**config.mk**
```make
export PLATFORM = asap7
export DESIGN_NAME = command_frame_assembler
export DESIGN_NICKNAME = d
export VERILOG_FILES = /design/src/rtl/command_frame_assembler.sv
export SDC_FILE = /design/constraint.sdc
export NUM_CORES = 1
export LEC_CHECK = 0
export BUFFER_PORTS_ARGS = -buffer_cell BUFx3_ASAP7_75t_R
export CORE_MARGIN = 1
export CORE_UTILIZATION = 40
export CORNER = TC
export DETAILED_ROUTE_END_ITERATION = 16
export GPL_ROUTABILITY_DRIVEN = 0
export SLEW_MARGIN = 25
export SYNTH_ARGS = -nofsm -noshare
export SYNTH_HDL_FRONTEND = slang
export SYNTH_SLANG_ARGS = --single-unit
```
**constraint.sdc**
```tcl
# times in ps, capacitances in fF
create_clock -name clk -period 310 [get_ports clk]
set_input_delay 62 -clock clk [delete_from_list [all_inputs] [get_ports clk]]
set_output_delay 62 -clock clk [all_outputs]
set_load 5 [all_outputs]
```
**src/rtl/command_frame_assembler.sv**
```systemverilog
// Command frame assembler: collects FRAME_WORDS received words (command,
// address, VALUE_WORDS value words) into one wide frame and presents it with
// a one-cycle valid pulse. A partial frame that goes quiet for TIMEOUT_CYCLES
// clocks is discarded and flagged with a one-cycle timeout pulse.
//
// state     | meaning
// ----------+-------------------------------------------------------------
// S_IDLE    | no words held; idle counter parked at 0
// S_COLLECT | 1..FRAME_WORDS-1 words held; idle counter guards the gap

module command_frame_assembler #(
   parameter int  WORD_WIDTH     = 8,
   parameter int  VALUE_WORDS    = 4,
   parameter int  TIMEOUT_CYCLES = 1000,
   localparam int FRAME_WORDS    = VALUE_WORDS + 2,
   localparam int FRAME_BITS     = FRAME_WORDS * WORD_WIDTH,
   localparam int CNT_W          = $clog2(FRAME_WORDS + 1)
) (
   input  logic                  clk,
   input  logic                  i_reset,
   input  logic [WORD_WIDTH-1:0] i_word,
   input  logic                  i_word_dv,
   output logic [FRAME_BITS-1:0] o_data,
   output logic                  o_dv,
   output logic                  o_busy,
   output logic                  o_timeout,
   output logic [CNT_W-1:0]      o_word_count
);

   // The shift register only needs the words preceding the last one; the
   // last word is appended combinationally when the frame is loaded.
   localparam int SH_BITS = FRAME_BITS - WORD_WIDTH;
   localparam int IDLE_W  = $clog2(TIMEOUT_CYCLES + 1);

   localparam logic [CNT_W-1:0]  LAST_WORD = CNT_W'(FRAME_WORDS - 1);
   localparam logic [IDLE_W-1:0] IDLE_LAST = IDLE_W'(TIMEOUT_CYCLES - 1);

   typedef enum logic {
      S_IDLE    = 1'b0,
      S_COLLECT = 1'b1
   } state_t;

   state_t              state;
   state_t              state_nxt;
   logic [SH_BITS-1:0]  shreg;
   logic [FRAME_BITS-1:0] frame_nxt;
   logic [CNT_W-1:0]    word_cnt;
   logic [IDLE_W-1:0]   idle_cnt;
   logic                last_word;
   logic                expire;

   assign frame_nxt = {shreg, i_word};
   assign last_word = i_word_dv && (word_cnt == LAST_WORD);
   // A word in the would-be expiry cycle wins, hence the !i_word_dv term.
   assign expire    = (state == S_COLLECT) && !i_word_dv && (idle_cnt == IDLE_LAST);

   // State register.
   always_ff @(posedge clk or posedge i_reset) begin
      if (i_reset) begin
         state <= S_IDLE;
      end else begin
         state <= state_nxt;
      end
   end

   // Next-state decode: first word opens a frame, last word or expiry closes it.
   always_comb begin
      state_nxt = state;
      case (state)
         S_IDLE: begin
            if (i_word_dv) begin
               state_nxt = S_COLLECT;
            end
         end
         S_COLLECT: begin
            if (last_word || expire) begin
               state_nxt = S_IDLE;
            end
         end
         default: state_nxt = S_IDLE;
      endcase
   end

   // Status outputs derived from the current state and word counter.
   always_comb begin
      o_busy       = (state == S_COLLECT);
      o_word_count = word_cnt;
   end

   // Word capture, word/idle counters, frame load and the two output pulses.
   always_ff @(posedge clk or posedge i_reset) begin
      if (i_reset) begin
         shreg     <= '0;
         word_cnt  <= '0;
         idle_cnt  <= '0;
         o_data    <= '0;
         o_dv      <= 1'b0;
         o_timeout <= 1'b0;
      end else begin
         o_dv      <= 1'b0;
         o_timeout <= 1'b0;
         if (i_word_dv) begin
            shreg    <= frame_nxt[SH_BITS-1:0];
            idle_cnt <= '0;
            if (last_word) begin
               o_data   <= frame_nxt;
               o_dv     <= 1'b1;
               word_cnt <= '0;
            end else begin
               word_cnt <= word_cnt + 1'b1;
            end
         end else if (state == S_COLLECT) begin
            if (expire) begin
               idle_cnt  <= '0;
               word_cnt  <= '0;
               o_timeout <= 1'b1;
            end else begin
               idle_cnt <= idle_cnt + 1'b1;
            end
         end else begin
            idle_cnt <= '0;
         end
      end
   end

endmodule

```
==> results of run 1 <==
sequential cells by signal (all words and copies together) (netlist names):
name	cells
o_busy	1
o_timeout	1
o_data	48
idle_cnt	10
o_word_count	3
o_dv	1
shreg	40
critical path, delay by kind of cell, from the launching register on:
family,cells,cell delay (ps)
DFF,1,80
buffers and inverters,2,59
layout by cell type, fill, tap and decap left out, drive strengths merged:
cell / synthesis / routed
OR5: 1 / 1
NOR2: 1 / 1
AO21: 5 / 5
NAND2: 85 / 85
AND3: 11 / 11
XOR2: 1 / 1
OR4: 6 / 6
TIEHI: 1 / 104
BUF: 20 / 88
INV: 73 / 77
OR3: 4 / 4
OR2: 10 / 10
OA21: 87 / 87
AND2: 4 / 4
AND4: 1 / 1
OAI21: 2 / 2
DFFASRHQN: 104 / 104
OA211: 1 / 1
AOI21: 2 / 2
final cells by class:
cell class                 count  share of cell area [%]
sequential                   104                    49.4
multi-input combinational    221                    26.3
timing repair buffer          76                    8.55
tie                          104                    5.70
inverter                      73                    4.15
tap                           94                    3.44
clock buffer                  12                    1.88
clock inverter                 4                   0.512
metrics by stage:
step                cells  hold WS, ps  utilization, %
finish                688         2.80            49.3
global placement      672         58.9            48.1
detailed placement    672         60.0            48.1
global route          688        0.499            49.3
floorplan             522         57.1               -
CTS                   688        0.793            49.3
routing by layer:
layer	share of wire (%)	track usage (%)	vias to the layer above	wire, microns
M1	-	-	1532	-
M2	39	14.7	2244	434
M3	50	13.4	151	562
M4	7.1	2.09	43	79
M5	3.6	2.56	0	40
M6	0	0	0	0
M7	0	0	-	0
Yosys cell counts (2+ instances only):
master,count
AND2x2,3
AND3x1,11
AO21x1,5
AOI21x1,2
BUFx12f,2
BUFx2,12
BUFx3,5
DFFASRHQNx1,104
INVx1,71
NAND2x1,85
OA21x2,87
OAI21x1,2
OR2x2,10
OR3x1,4
OR4x1,6
power breakdown:
part | switching, mW | leakage [nW] | internal (mW) | total, mW
sequential | 0.0511 | 19.2 | 0.527 | 0.579
clock | 0.137 | 2.44 | 0.0981 | 0.235
combinational | 0.335 | 32.7 | 0.258 | 0.593
total | 0.523 | 54.4 | 0.883 | 1.41
how the worst min path moves through the flow:
| stage | to | depth (start not counted) | startpoint |
|---|---|---|---|
| 2_1_floorplan | shreg[39]$_DFFE_PP0P_ | 1 | shreg[39]$_DFFE_PP0P_ |
| 3_3_place_gp | shreg[39]$_DFFE_PP0P_ | 1 | shreg[39]$_DFFE_PP0P_ |
| 3_5_place_dp | shreg[39]$_DFFE_PP0P_ | 1 | shreg[39]$_DFFE_PP0P_ |
| 4_1_cts | o_word_count[0]$_DFFE_PP0P_ | 2 | i_reset |
| 5_1_grt | o_data[8]$_DFFE_PP0P_ | 2 | i_reset |
| 6_report | o_word_count[0]$_DFFE_PP0P_ | 2 | i_reset |
cell families after synthesis:
group / Yosys count / share of synthesized area, %
compound gates: 97 / 15.1
simple gates: 123 / 16.7
flops: 104 / 60.0
other cells: 1 / 0.0665
xor+xnor: 1 / 0.244
buf+inv: 93 / 7.99
==> summary.md, run 1 <==
| Metric | Value |
|---|---|
| Status | `complete, no violations` |
| Max-slew violations | `0` |
| Critical path endpoint | `o_word_count[0]` |
| Overall Global Routing Usage | `roughly 6.7%` |
| Tmin final | `roughly 270 ps` |
| Synth unique cells | `25` |
| R2r startpoint | `idle_cnt[0]$_DFF_PP0_` |
| R2r worst-path depth | `4` |
| Die Width | `between 10 and 15 microns` |
| Worst EP arrival | `between 200 and 250 ps` |
| Antenna Cells | `0` |
| Initial Util | `40.6%` |
| 1st-pass router iterations | `2` |
| Startpoint Class | `flop` |
| Vias | `3970` |
| IO buf count | `between 60 and 70` |
| Critical-path top delay cell | `DFFASRHQNx1` |
| Slew headroom | `46.0%` |
| Nets | `600` |
| Mapped cell area | `around 66 sq um` |
| Max_cap viols | `0` |
| Ys flop type | `DFFASRHQNx1` |
| # resized after CTS | `0` |
| Crit path max fanout | `6` |
| Flops & latches, synth | `104` |
| Avg Inst Size Synth | `roughly 0.16 sq um` |
| Max incr delay on CP | `80 ps` |
| Largest area contributor in the netlist | `DFFASRHQNx1` |
| Seq/Total Area, Yosys | `60.0%` |
| Largest net degree at the start of global routing | `between 50 and 60` |
| Crit-path cells | `INVx1 > BUFx3` |
| Post-Synthesis Cells | `419` |
| Pre-CTS WS | `roughly 47 ps` |
| Filler cell count | `869` |
| HP Class | `in2async` |
| Setup Skew | `4.76 ps` |
| Setup violators final | `0` |
| Die area | `220 sq um` |
| Hold Vio Cnt, Final | `0` |
| Num CTS Buffers | `9` |
| Root buffer cell | `BUFx4` |
| P&R area growth vs syn | `21.4%` |
| First-pass GRT wire length | `1.84 mm` |
| Row Count | `47` |
| Critical Path Sink Type | `primary output` |
| H-tree depth reported by CTS | `3` |
| Final WS setup | `41.2 ps` |
| RSZ-0062 raised after global routing | `no` |
| Synth top area cells | `DFFASRHQNx1 (60%), OA21x2 (14%), NAND2x1 (11%)` |
| Skew-Pair Late Insertion Delay | `between 60 and 70 ps` |
| Share of cells above drive strength 1 | `between 30 and 40%` |
| Crit path kind | `reg2out` |
| Grt ovf | `0` |
| Top cell type's share of synthesized area | `60.0%` |
| Power Density | `17600 mW/mm^2` |
| Multi-input gate area | `21.0 sq um` |
| Setup crit start | `o_word_count[0]$_DFFE_PP0P_` |
| Initial DRC count | `106` |
| DRC | `0` |
| TritonCTS Sinks | `104` |
| Total I/O pin count | `65` |
| Worst VDD drop | `3450 uV` |
| WL per Instance | `1.62 microns` |
| Routed wire length | `1.12 mm` |
| Final Cell Area | `79.8 sq um` |
| Clk slew on worst S/H paths | `between 30 and 40 ps` |
| Actual slew at the worst max-slew pin | `173 ps` |
| Worst endpoint required time | `between 200 and 250 ps` |
| Final ANT Viol Nets | `0` |
| Total power | `about 1.4 mW` |
| Placed inst area | `77.9 sq um` |
| CTS Hold Buffers Added | `0` |
| Max clock buf depth | `2` |
| Fin crit share | `86.7%` |
| Core Footprint | `162 sq um` |
| DP Wirelength | `792 microns` |
| Number of global-route vias before repair | `3845` |
| Drt via density | `5.77` |
| Post-CTS Setup Inserts | `0` |
| Setup TNS Final | `0 ps` |
| FF/Latch Area | `39.4 sq um` |
| Max Freq | `~3700 MHz` |
| Ys Warns | `1` |
| Crit Reg-Reg Endpoint | `idle_cnt[8]$_DFF_PP0_` |
| R2R Setup Slk | `42 ps` |
| Async set or reset register ratio after synthesis | `100%` |
| CTS tree | `built` |
| Leakage | `54.4 nW` |
| Vert. Die Dim | `14.8 microns` |
Power figures use the tool's default switching activity.
==> inputs of run 2 (changes only) <==
--- a/config.mk
+++ b/config.mk
@@ -6,11 +6,13 @@
 export NUM_CORES = 1
 export LEC_CHECK = 0
 export BUFFER_PORTS_ARGS = -buffer_cell BUFx3_ASAP7_75t_R
+export CORE_ASPECT_RATIO = 1.1
 export CORE_MARGIN = 1
-export CORE_UTILIZATION = 40
+export CORE_UTILIZATION = 52
 export CORNER = TC
 export DETAILED_ROUTE_END_ITERATION = 16
 export GPL_ROUTABILITY_DRIVEN = 0
+export PLACE_DENSITY = 0.77
 export SLEW_MARGIN = 25
 export SYNTH_ARGS = -nofsm -noshare
 export SYNTH_HDL_FRONTEND = slang
==> run 2 against run 1 <==
Compared with the run above: largest power group unchanged; critical path type is now reg2reg; sequential power about the same; clock skew down 0.16 ps; non-clock buffer count down 4; first-iteration DRC count up 3.8%; cell count down 1.9%; critical path depth up 3; hold slack better by 7.4 ps; worst setup slack worse by 0.91 ps; combinational power about the same; sequential share of layout area up 0.40 points; clock-buffer cell count unchanged; highest routed layer unchanged; global-route usage up 0.87 points.
==> summary.md, run 2 (synthesis gave the netlist of run 1 again) <==
| Metric | Value |
|---|---|
| Num CTS Buffers | `9 (unchanged)` |
| Max incr delay on CP | `70 ps (-10 ps)` |
| Row Count | `43 (-8.5%)` |
| Post-CTS Setup Inserts | `0 (unchanged)` |
| Grt ovf | `0 (unchanged)` |
| Clk slew on worst S/H paths | `30 ps (about the same)` |
| Number of global-route vias before repair | `3819 (-0.68%)` |
| Max_cap viols | `0 (unchanged)` |
| CP top delay family | `buffers and inverters` |
| Final ANT Viol Nets | `0 (unchanged)` |
| Largest net degree at the start of global routing | `52 (-8.8%)` |
| Hold Vio Cnt, Final | `0 (unchanged)` |
| Clk pwr share | `16.2% (-0.5 points)` |
| Initial Util | `52.9% (+12 points)` |
| 1st-pass router iterations | `3 (+1)` |
| Drt via density | `5.95 (+3.1%)` |
| Antenna Cells | `0 (unchanged)` |
| Vert. Die Dim | `13.8 microns (-6.9%)` |
| Max clock buf depth | `2 (unchanged)` |
| First-pass GRT wire length | `1.76 mm (-4.2%)` |
| RSZ-0062 raised after global routing | `no` |
| Setup Skew | `4.60 ps (-0.161 ps)` |
| DP Wirelength | `767 microns (-3.1%)` |
| Most frequent cells in the layout | `DFFASRHQNx1 (104), TIEHIx1 (104), OA21x2 (87), NAND2x1 (85), INVx1 (69)` |
| P&R area growth vs syn | `20.4%` |
| Max Freq | `3710 MHz (-0.34%)` |
| Comb pwr share | `42.3% (about the same)` |
| M2 WL | `383 microns (-12%)` |
| R2r worst-path depth | `5 (+1)` |
| Power Density | `17600 mW/mm^2 (about the same)` |
| Overall Global Routing Usage | `7.53% (+0.87 points)` |
| Routed wire length | `1.06 mm (-5.5%)` |
| Max reg flops | `48 (unchanged)` |
| Switch share | `36.9% (-0.36 points)` |
| Actual slew at the worst max-slew pin | `162 ps (-10.9 ps)` |
| Root buffer cell | `BUFx4` |
| Filler cell count | `635 (-27%)` |
| Slew headroom | `49.4% (+3.4 points)` |
| Core Footprint | `124 sq um (-23%)` |
| Worst VDD drop | `11000 uV (+220%)` |
| Setup violators final | `0 (unchanged)` |
| Largest registers | `o_data (48), shreg (40), idle_cnt (10)` |
| Critical Path Sink Type | `flop` |
| Startpoint Class | `flop` |
| Share of power burned in registers | `41.5% (+0.4 points)` |
| M3 wire length | `549 microns (-2.3%)` |
| CTS Hold Buffers Added | `0 (unchanged)` |
| Initial DRC count | `110 (+3.8%)` |
| Skew-Pair Late Insertion Delay | `66 ps (-2 ps)` |
| # resized after CTS | `0 (unchanged)` |
| WL per Instance | `1.56 microns (-3.6%)` |
| HP Class | `in2async` |
| Die Width | `12.7 microns (-14%)` |
| Fin crit share | `87.0% (+0.29 points)` |
| WP buf/inv | `3 (+1)` |
| CTS tree | `built` |
| Die area | `175 sq um (-20%)` |
| Vias | `4015 (+1.1%)` |
| Tmin final | `270 ps (+0.907 ps)` |
| Crit-path cells | `INVx2 > OR4x1 > INVx5 > BUFx6f > OA21x2` |
| DRC | `0 (unchanged)` |
| Net switching power | `0.515 mW (-1.7%)` |
| Total I/O pin count | `65 (unchanged)` |
| Int Pwr | `0.882 mW (-0.17%)` |
| Leakage | `53.7 nW (-1.3%)` |
| Critical-path top delay cell | `DFFASRHQNx1` |
| Crit path kind | `reg2reg` |
| Most flops, register | `o_data` |
| R2R Setup Slk | `40 ps (-2 ps)` |
| WL M4 | `94 microns (+19%)` |
| H-tree depth reported by CTS | `3 (unchanged)` |
| TritonCTS Sinks | `104 (unchanged)` |
| Hold Slack | `10.2 ps (+7.36 ps)` |
| Setup TNS Final | `0 ps (unchanged)` |
| Worst EP arrival | `318 ps (+111 ps)` |
| Share of cells above drive strength 1 | `32.9% (-0.56 points)` |
| Crit path max fanout | `28 (+22)` |
| IO buf count | `64 (unchanged)` |
| CP Depth | `5 (+3)` |
| Nets | `596 (-0.67%)` |
| Status | `complete, no violations` |
| Worst endpoint required time | `358 ps (+110 ps)` |
| Max-slew violations | `0 (unchanged)` |
==> run 2: cell types whose count changed in the layout (fill, tap and decap cells not counted), sizes merged <==
cell	before	now
INV	77	76
BUF	88	84
==> run 2: final cells by class <==
type	count	area, sq um	area share, %
sequential	104	39.4	49.8
inverter	73	3.31	4.18
clock buffer	12	1.53	1.93
tie	104	4.55	5.75
multi-input combinational	221	21.0	26.6
tap	86	2.51	3.17
clock inverter	3	0.262	0.332
timing repair buffer	72	6.53	8.26
==> run 2: power groups by stage <==
stage | sequential, mW | clock (mW) | combinational, mW
after floorplan | 0.586 | 0 | 0.424
after global placement | 0.591 | 0 | 0.590
after detailed placement | 0.593 | 0 | 0.594
after CTS | 0.581 | 0.227 | 0.597
after global routing | 0.586 | 0.237 | 0.616
final | 0.580 | 0.226 | 0.591
==> run 2: stage by stage <==
| step | cells | power, mW | cell area, sq um | util [%] | setup slack (ps) |
|---|---|---|---|---|---|
| after floorplan | 522 | 1.01 | 70.2 | - | 63.1 |
| after global placement | 660 | 1.18 | 77.3 | 62.3 | 47.3 |
| after detailed placement | 660 | 1.19 | 77.3 | 62.3 | 44.6 |
| after CTS | 675 | 1.40 | 79.1 | 63.7 | 42.2 |
| after global routing | 675 | 1.44 | 79.1 | 63.7 | 35.7 |
| final | 675 | 1.40 | 79.1 | 63.7 | 40.3 |
==> run 2: layer usage <==
metal	global-route usage [%]	share of wire, %	vias to the layer above
M7	0	0	-
M4	2.62	8.9	39
M5	2.21	2.7	0
M2	16.9	36	2231
M6	0	0	0
M3	15.3	52	222
M1	-	-	1523
==> run 2: path summary, 6_finish.rpt <==
path	start	end
worst max register to register	o_word_count[1]$_DFFE_PP0P_	o_data[37]$_DFFE_PP0P_
max in group asynchronous	i_reset	shreg[9]$_DFFE_PP0P_
worst min register to register	shreg[39]$_DFFE_PP0P_	shreg[39]$_DFFE_PP0P_
worst min-delay path	i_reset	o_data[4]$_DFFE_PP0P_
min in group clk	i_word[0]	shreg[0]$_DFFE_PP0P_
worst max-delay path	o_word_count[1]$_DFFE_PP0P_	o_data[37]$_DFFE_PP0P_
==> inputs of run 3 (changes only) <==
--- a/config.mk
+++ b/config.mk
@@ -13,6 +13,7 @@
 export DETAILED_ROUTE_END_ITERATION = 16
 export GPL_ROUTABILITY_DRIVEN = 0
 export PLACE_DENSITY = 0.77
+export REMOVE_ABC_BUFFERS = 1
 export SLEW_MARGIN = 25
 export SYNTH_ARGS = -nofsm -noshare
 export SYNTH_HDL_FRONTEND = slang
==> run 3 against run 2 <==
Compared with the run above: cell count is 0.15% lower; worst setup slack worse by 3.6 ps; critical path type is now reg2out; sequential share of layout area is 0.13 points higher; via count decreased by 2.1%; wire length shrank 5.0%; die area unchanged; largest power group unchanged.
==> summary.md, run 3 (synthesis gave the netlist of run 1 again) <==
| Metric | Value |
|---|---|
| Crit path kind | `reg2out` |
| H-tree depth reported by CTS | `3 (unchanged)` |
| Crit Reg-Reg Endpoint | `idle_cnt[8]$_DFF_PP0_` |
| DP Wirelength | `709 microns (-7.6%)` |
| Most frequent cells in the layout | `DFFASRHQNx1 (104), TIEHIx1 (104), OA21x2 (87), NAND2x1 (85), INVx1 (69)` |
| Overall Global Routing Usage | `7.42% (-0.11 points)` |
| Worst VDD drop | `9400 uV (-14%)` |
| Clk slew on worst S/H paths | `27 ps (-3 ps)` |
| Total power | `1.37 mW (-1.9%)` |
| Crit path max fanout | `6 (-79%)` |
| Initial Util | `52.9% (unchanged)` |
| Die Width | `12.7 microns (unchanged)` |
| Startpoint Class | `flop` |
| Setup Skew | `4.33 ps (-0.269 ps)` |
| DRC | `0 (unchanged)` |
| 1st-pass router iterations | `4 (+1)` |
| First-pass GRT wire length | `1.73 mm (-2.1%)` |
| CTS tree | `built` |
| Final ANT Viol Nets | `0 (unchanged)` |
| Leakage | `53.3 nW (-0.70%)` |
| Skew-Pair Late Insertion Delay | `65 ps (about the same)` |
| TritonCTS Sinks | `104 (unchanged)` |
| Total I/O pin count | `65 (unchanged)` |
| Finished Core Util | `63.6% (-0.16 points)` |
| Drt via density | `5.83 (-1.9%)` |
| Max clock buf depth | `2 (unchanged)` |
| Setup crit start | `o_word_count[0]$_DFFE_PP0P_` |
| Largest registers | `o_data (48), shreg (40), idle_cnt (10)` |
| Vias | `3931 (-2.1%)` |
| Power Density | `17400 mW/mm^2 (-1.6%)` |
| Num CTS Buffers | `9 (unchanged)` |
| Setup violators final | `0 (unchanged)` |
| Die area | `175 sq um (unchanged)` |
| Fin crit share | `88.2% (+1.2 points)` |
| Max Freq | `3660 MHz (-1.3%)` |
| Pre-CTS WS | `53.5 ps (+8.87 ps)` |
| R2r startpoint | `idle_cnt[0]$_DFF_PP0_` |
| Share of cells above drive strength 1 | `32.8% (-0.11 points)` |
| P&R area growth vs syn | `20.1%` |
| Slew headroom | `51.7% (+2.4 points)` |
| Core Footprint | `124 sq um (unchanged)` |
| R2R Setup Slk | `47 ps (+7 ps)` |
| Most flops, register | `o_data` |
| WL per Instance | `1.49 microns (-4.9%)` |
| Worst endpoint required time | `248 ps (-110 ps)` |
| Root buffer cell | `BUFx4` |
| Initial DRC count | `141 (+28%)` |
| Routed wire length | `1.00 mm (-5.0%)` |
| Filler cell count | `678 (+6.8%)` |
| Grt ovf | `0 (unchanged)` |
| RSZ-0062 raised after global routing | `no` |
| Max_cap viols | `0 (unchanged)` |
| Critical Path Sink Type | `primary output` |
| Max-slew violations | `0 (unchanged)` |
| Number of global-route vias before repair | `3830 (+0.29%)` |
| HP Class | `in2async` |
| Max reg flops | `48 (unchanged)` |
| Hold Vio Cnt, Final | `0 (unchanged)` |
| Final WS setup | `36.6 ps (-3.63 ps)` |
| Actual slew at the worst max-slew pin | `154 ps (-7.55 ps)` |
| Hold Slack | `7.10 ps (-3.06 ps)` |
| IO buf count | `64 (unchanged)` |
| Post-CTS Setup Inserts | `0 (unchanged)` |
| Antenna Cells | `0 (unchanged)` |
| Largest net degree at the start of global routing | `75 (+44%)` |
| Row Count | `43 (unchanged)` |
| Setup TNS Final | `0 ps (unchanged)` |
| R2r worst-path depth | `4 (-1)` |
| # resized after CTS | `0 (unchanged)` |
| Nets | `595 (-0.17%)` |
| CTS Hold Buffers Added | `0 (unchanged)` |
| Status | `complete, no violations` |
| Tmin final | `273 ps (+3.63 ps)` |
| Worst EP arrival | `211 ps (-107 ps)` |
| Vert. Die Dim | `13.8 microns (unchanged)` |
## run 3: worst max-delay path: stages, from the launching register on
cell	delay (ps)
DFFASRHQNx1	82
INVx1	32
BUFx3	31
## run 3: cell type report
class / instances / area (sq um) / area share (%)
Tap cell: 86 / 2.51 / 3.18
Multi-Input combinational cell: 221 / 21.0 / 26.6
Timing Repair Buffer: 71 / 6.56 / 8.31
Tie cell: 104 / 4.55 / 5.76
Clock buffer: 15 / 1.56 / 1.98
Inverter: 73 / 3.31 / 4.19
Sequential cell: 104 / 39.4 / 50.0
## run 3: per-layer routing
metal / wire length (microns) / vias up / GRT usage (%)
M5: 29 / 0 / 2.40
M6: 0 / 0 / 0
M4: 89 / 38 / 2.60
M7: 0 / - / 0
M3: 507 / 190 / 14.9
M1: - / 1521 / -
M2: 375 / 2182 / 16.7
## run 3: how the worst max path moves through the flow
| stage | endpoint | slack, ps | depth (start not counted) |
|---|---|---|---|
| global route | o_word_count[0] | 30 | 2 |
| floorplan | o_data[10]$_DFFE_PP0P_ | -124 | 5 |
| global placement | idle_cnt[8]$_DFF_PP0_ | 55 | 4 |
| finish | o_word_count[0] | 37 | 2 |
| detailed placement | idle_cnt[8]$_DFF_PP0_ | 53 | 4 |
| CTS | o_word_count[0] | 40 | 2 |
## run 3: where the power goes
| group | leakage (nW) | internal (mW) | total (mW) | switching (mW) |
|---|---|---|---|---|
| logic | 32.3 | 0.256 | 0.590 | 0.334 |
| clock network | 1.82 | 0.0866 | 0.202 | 0.116 |
| registers | 19.2 | 0.528 | 0.578 | 0.0502 |
| total | 53.3 | 0.871 | 1.37 | 0.499 |
## run 3: stage by stage
| step | std cells | area [sq um] |
|---|---|---|
| after detailed placement | 659 | 77.4 |
| after global placement | 659 | 77.4 |
| after global routing | 674 | 78.9 |
| final | 674 | 78.9 |
| after floorplan | 502 | 68.2 |
| after CTS | 674 | 78.9 |
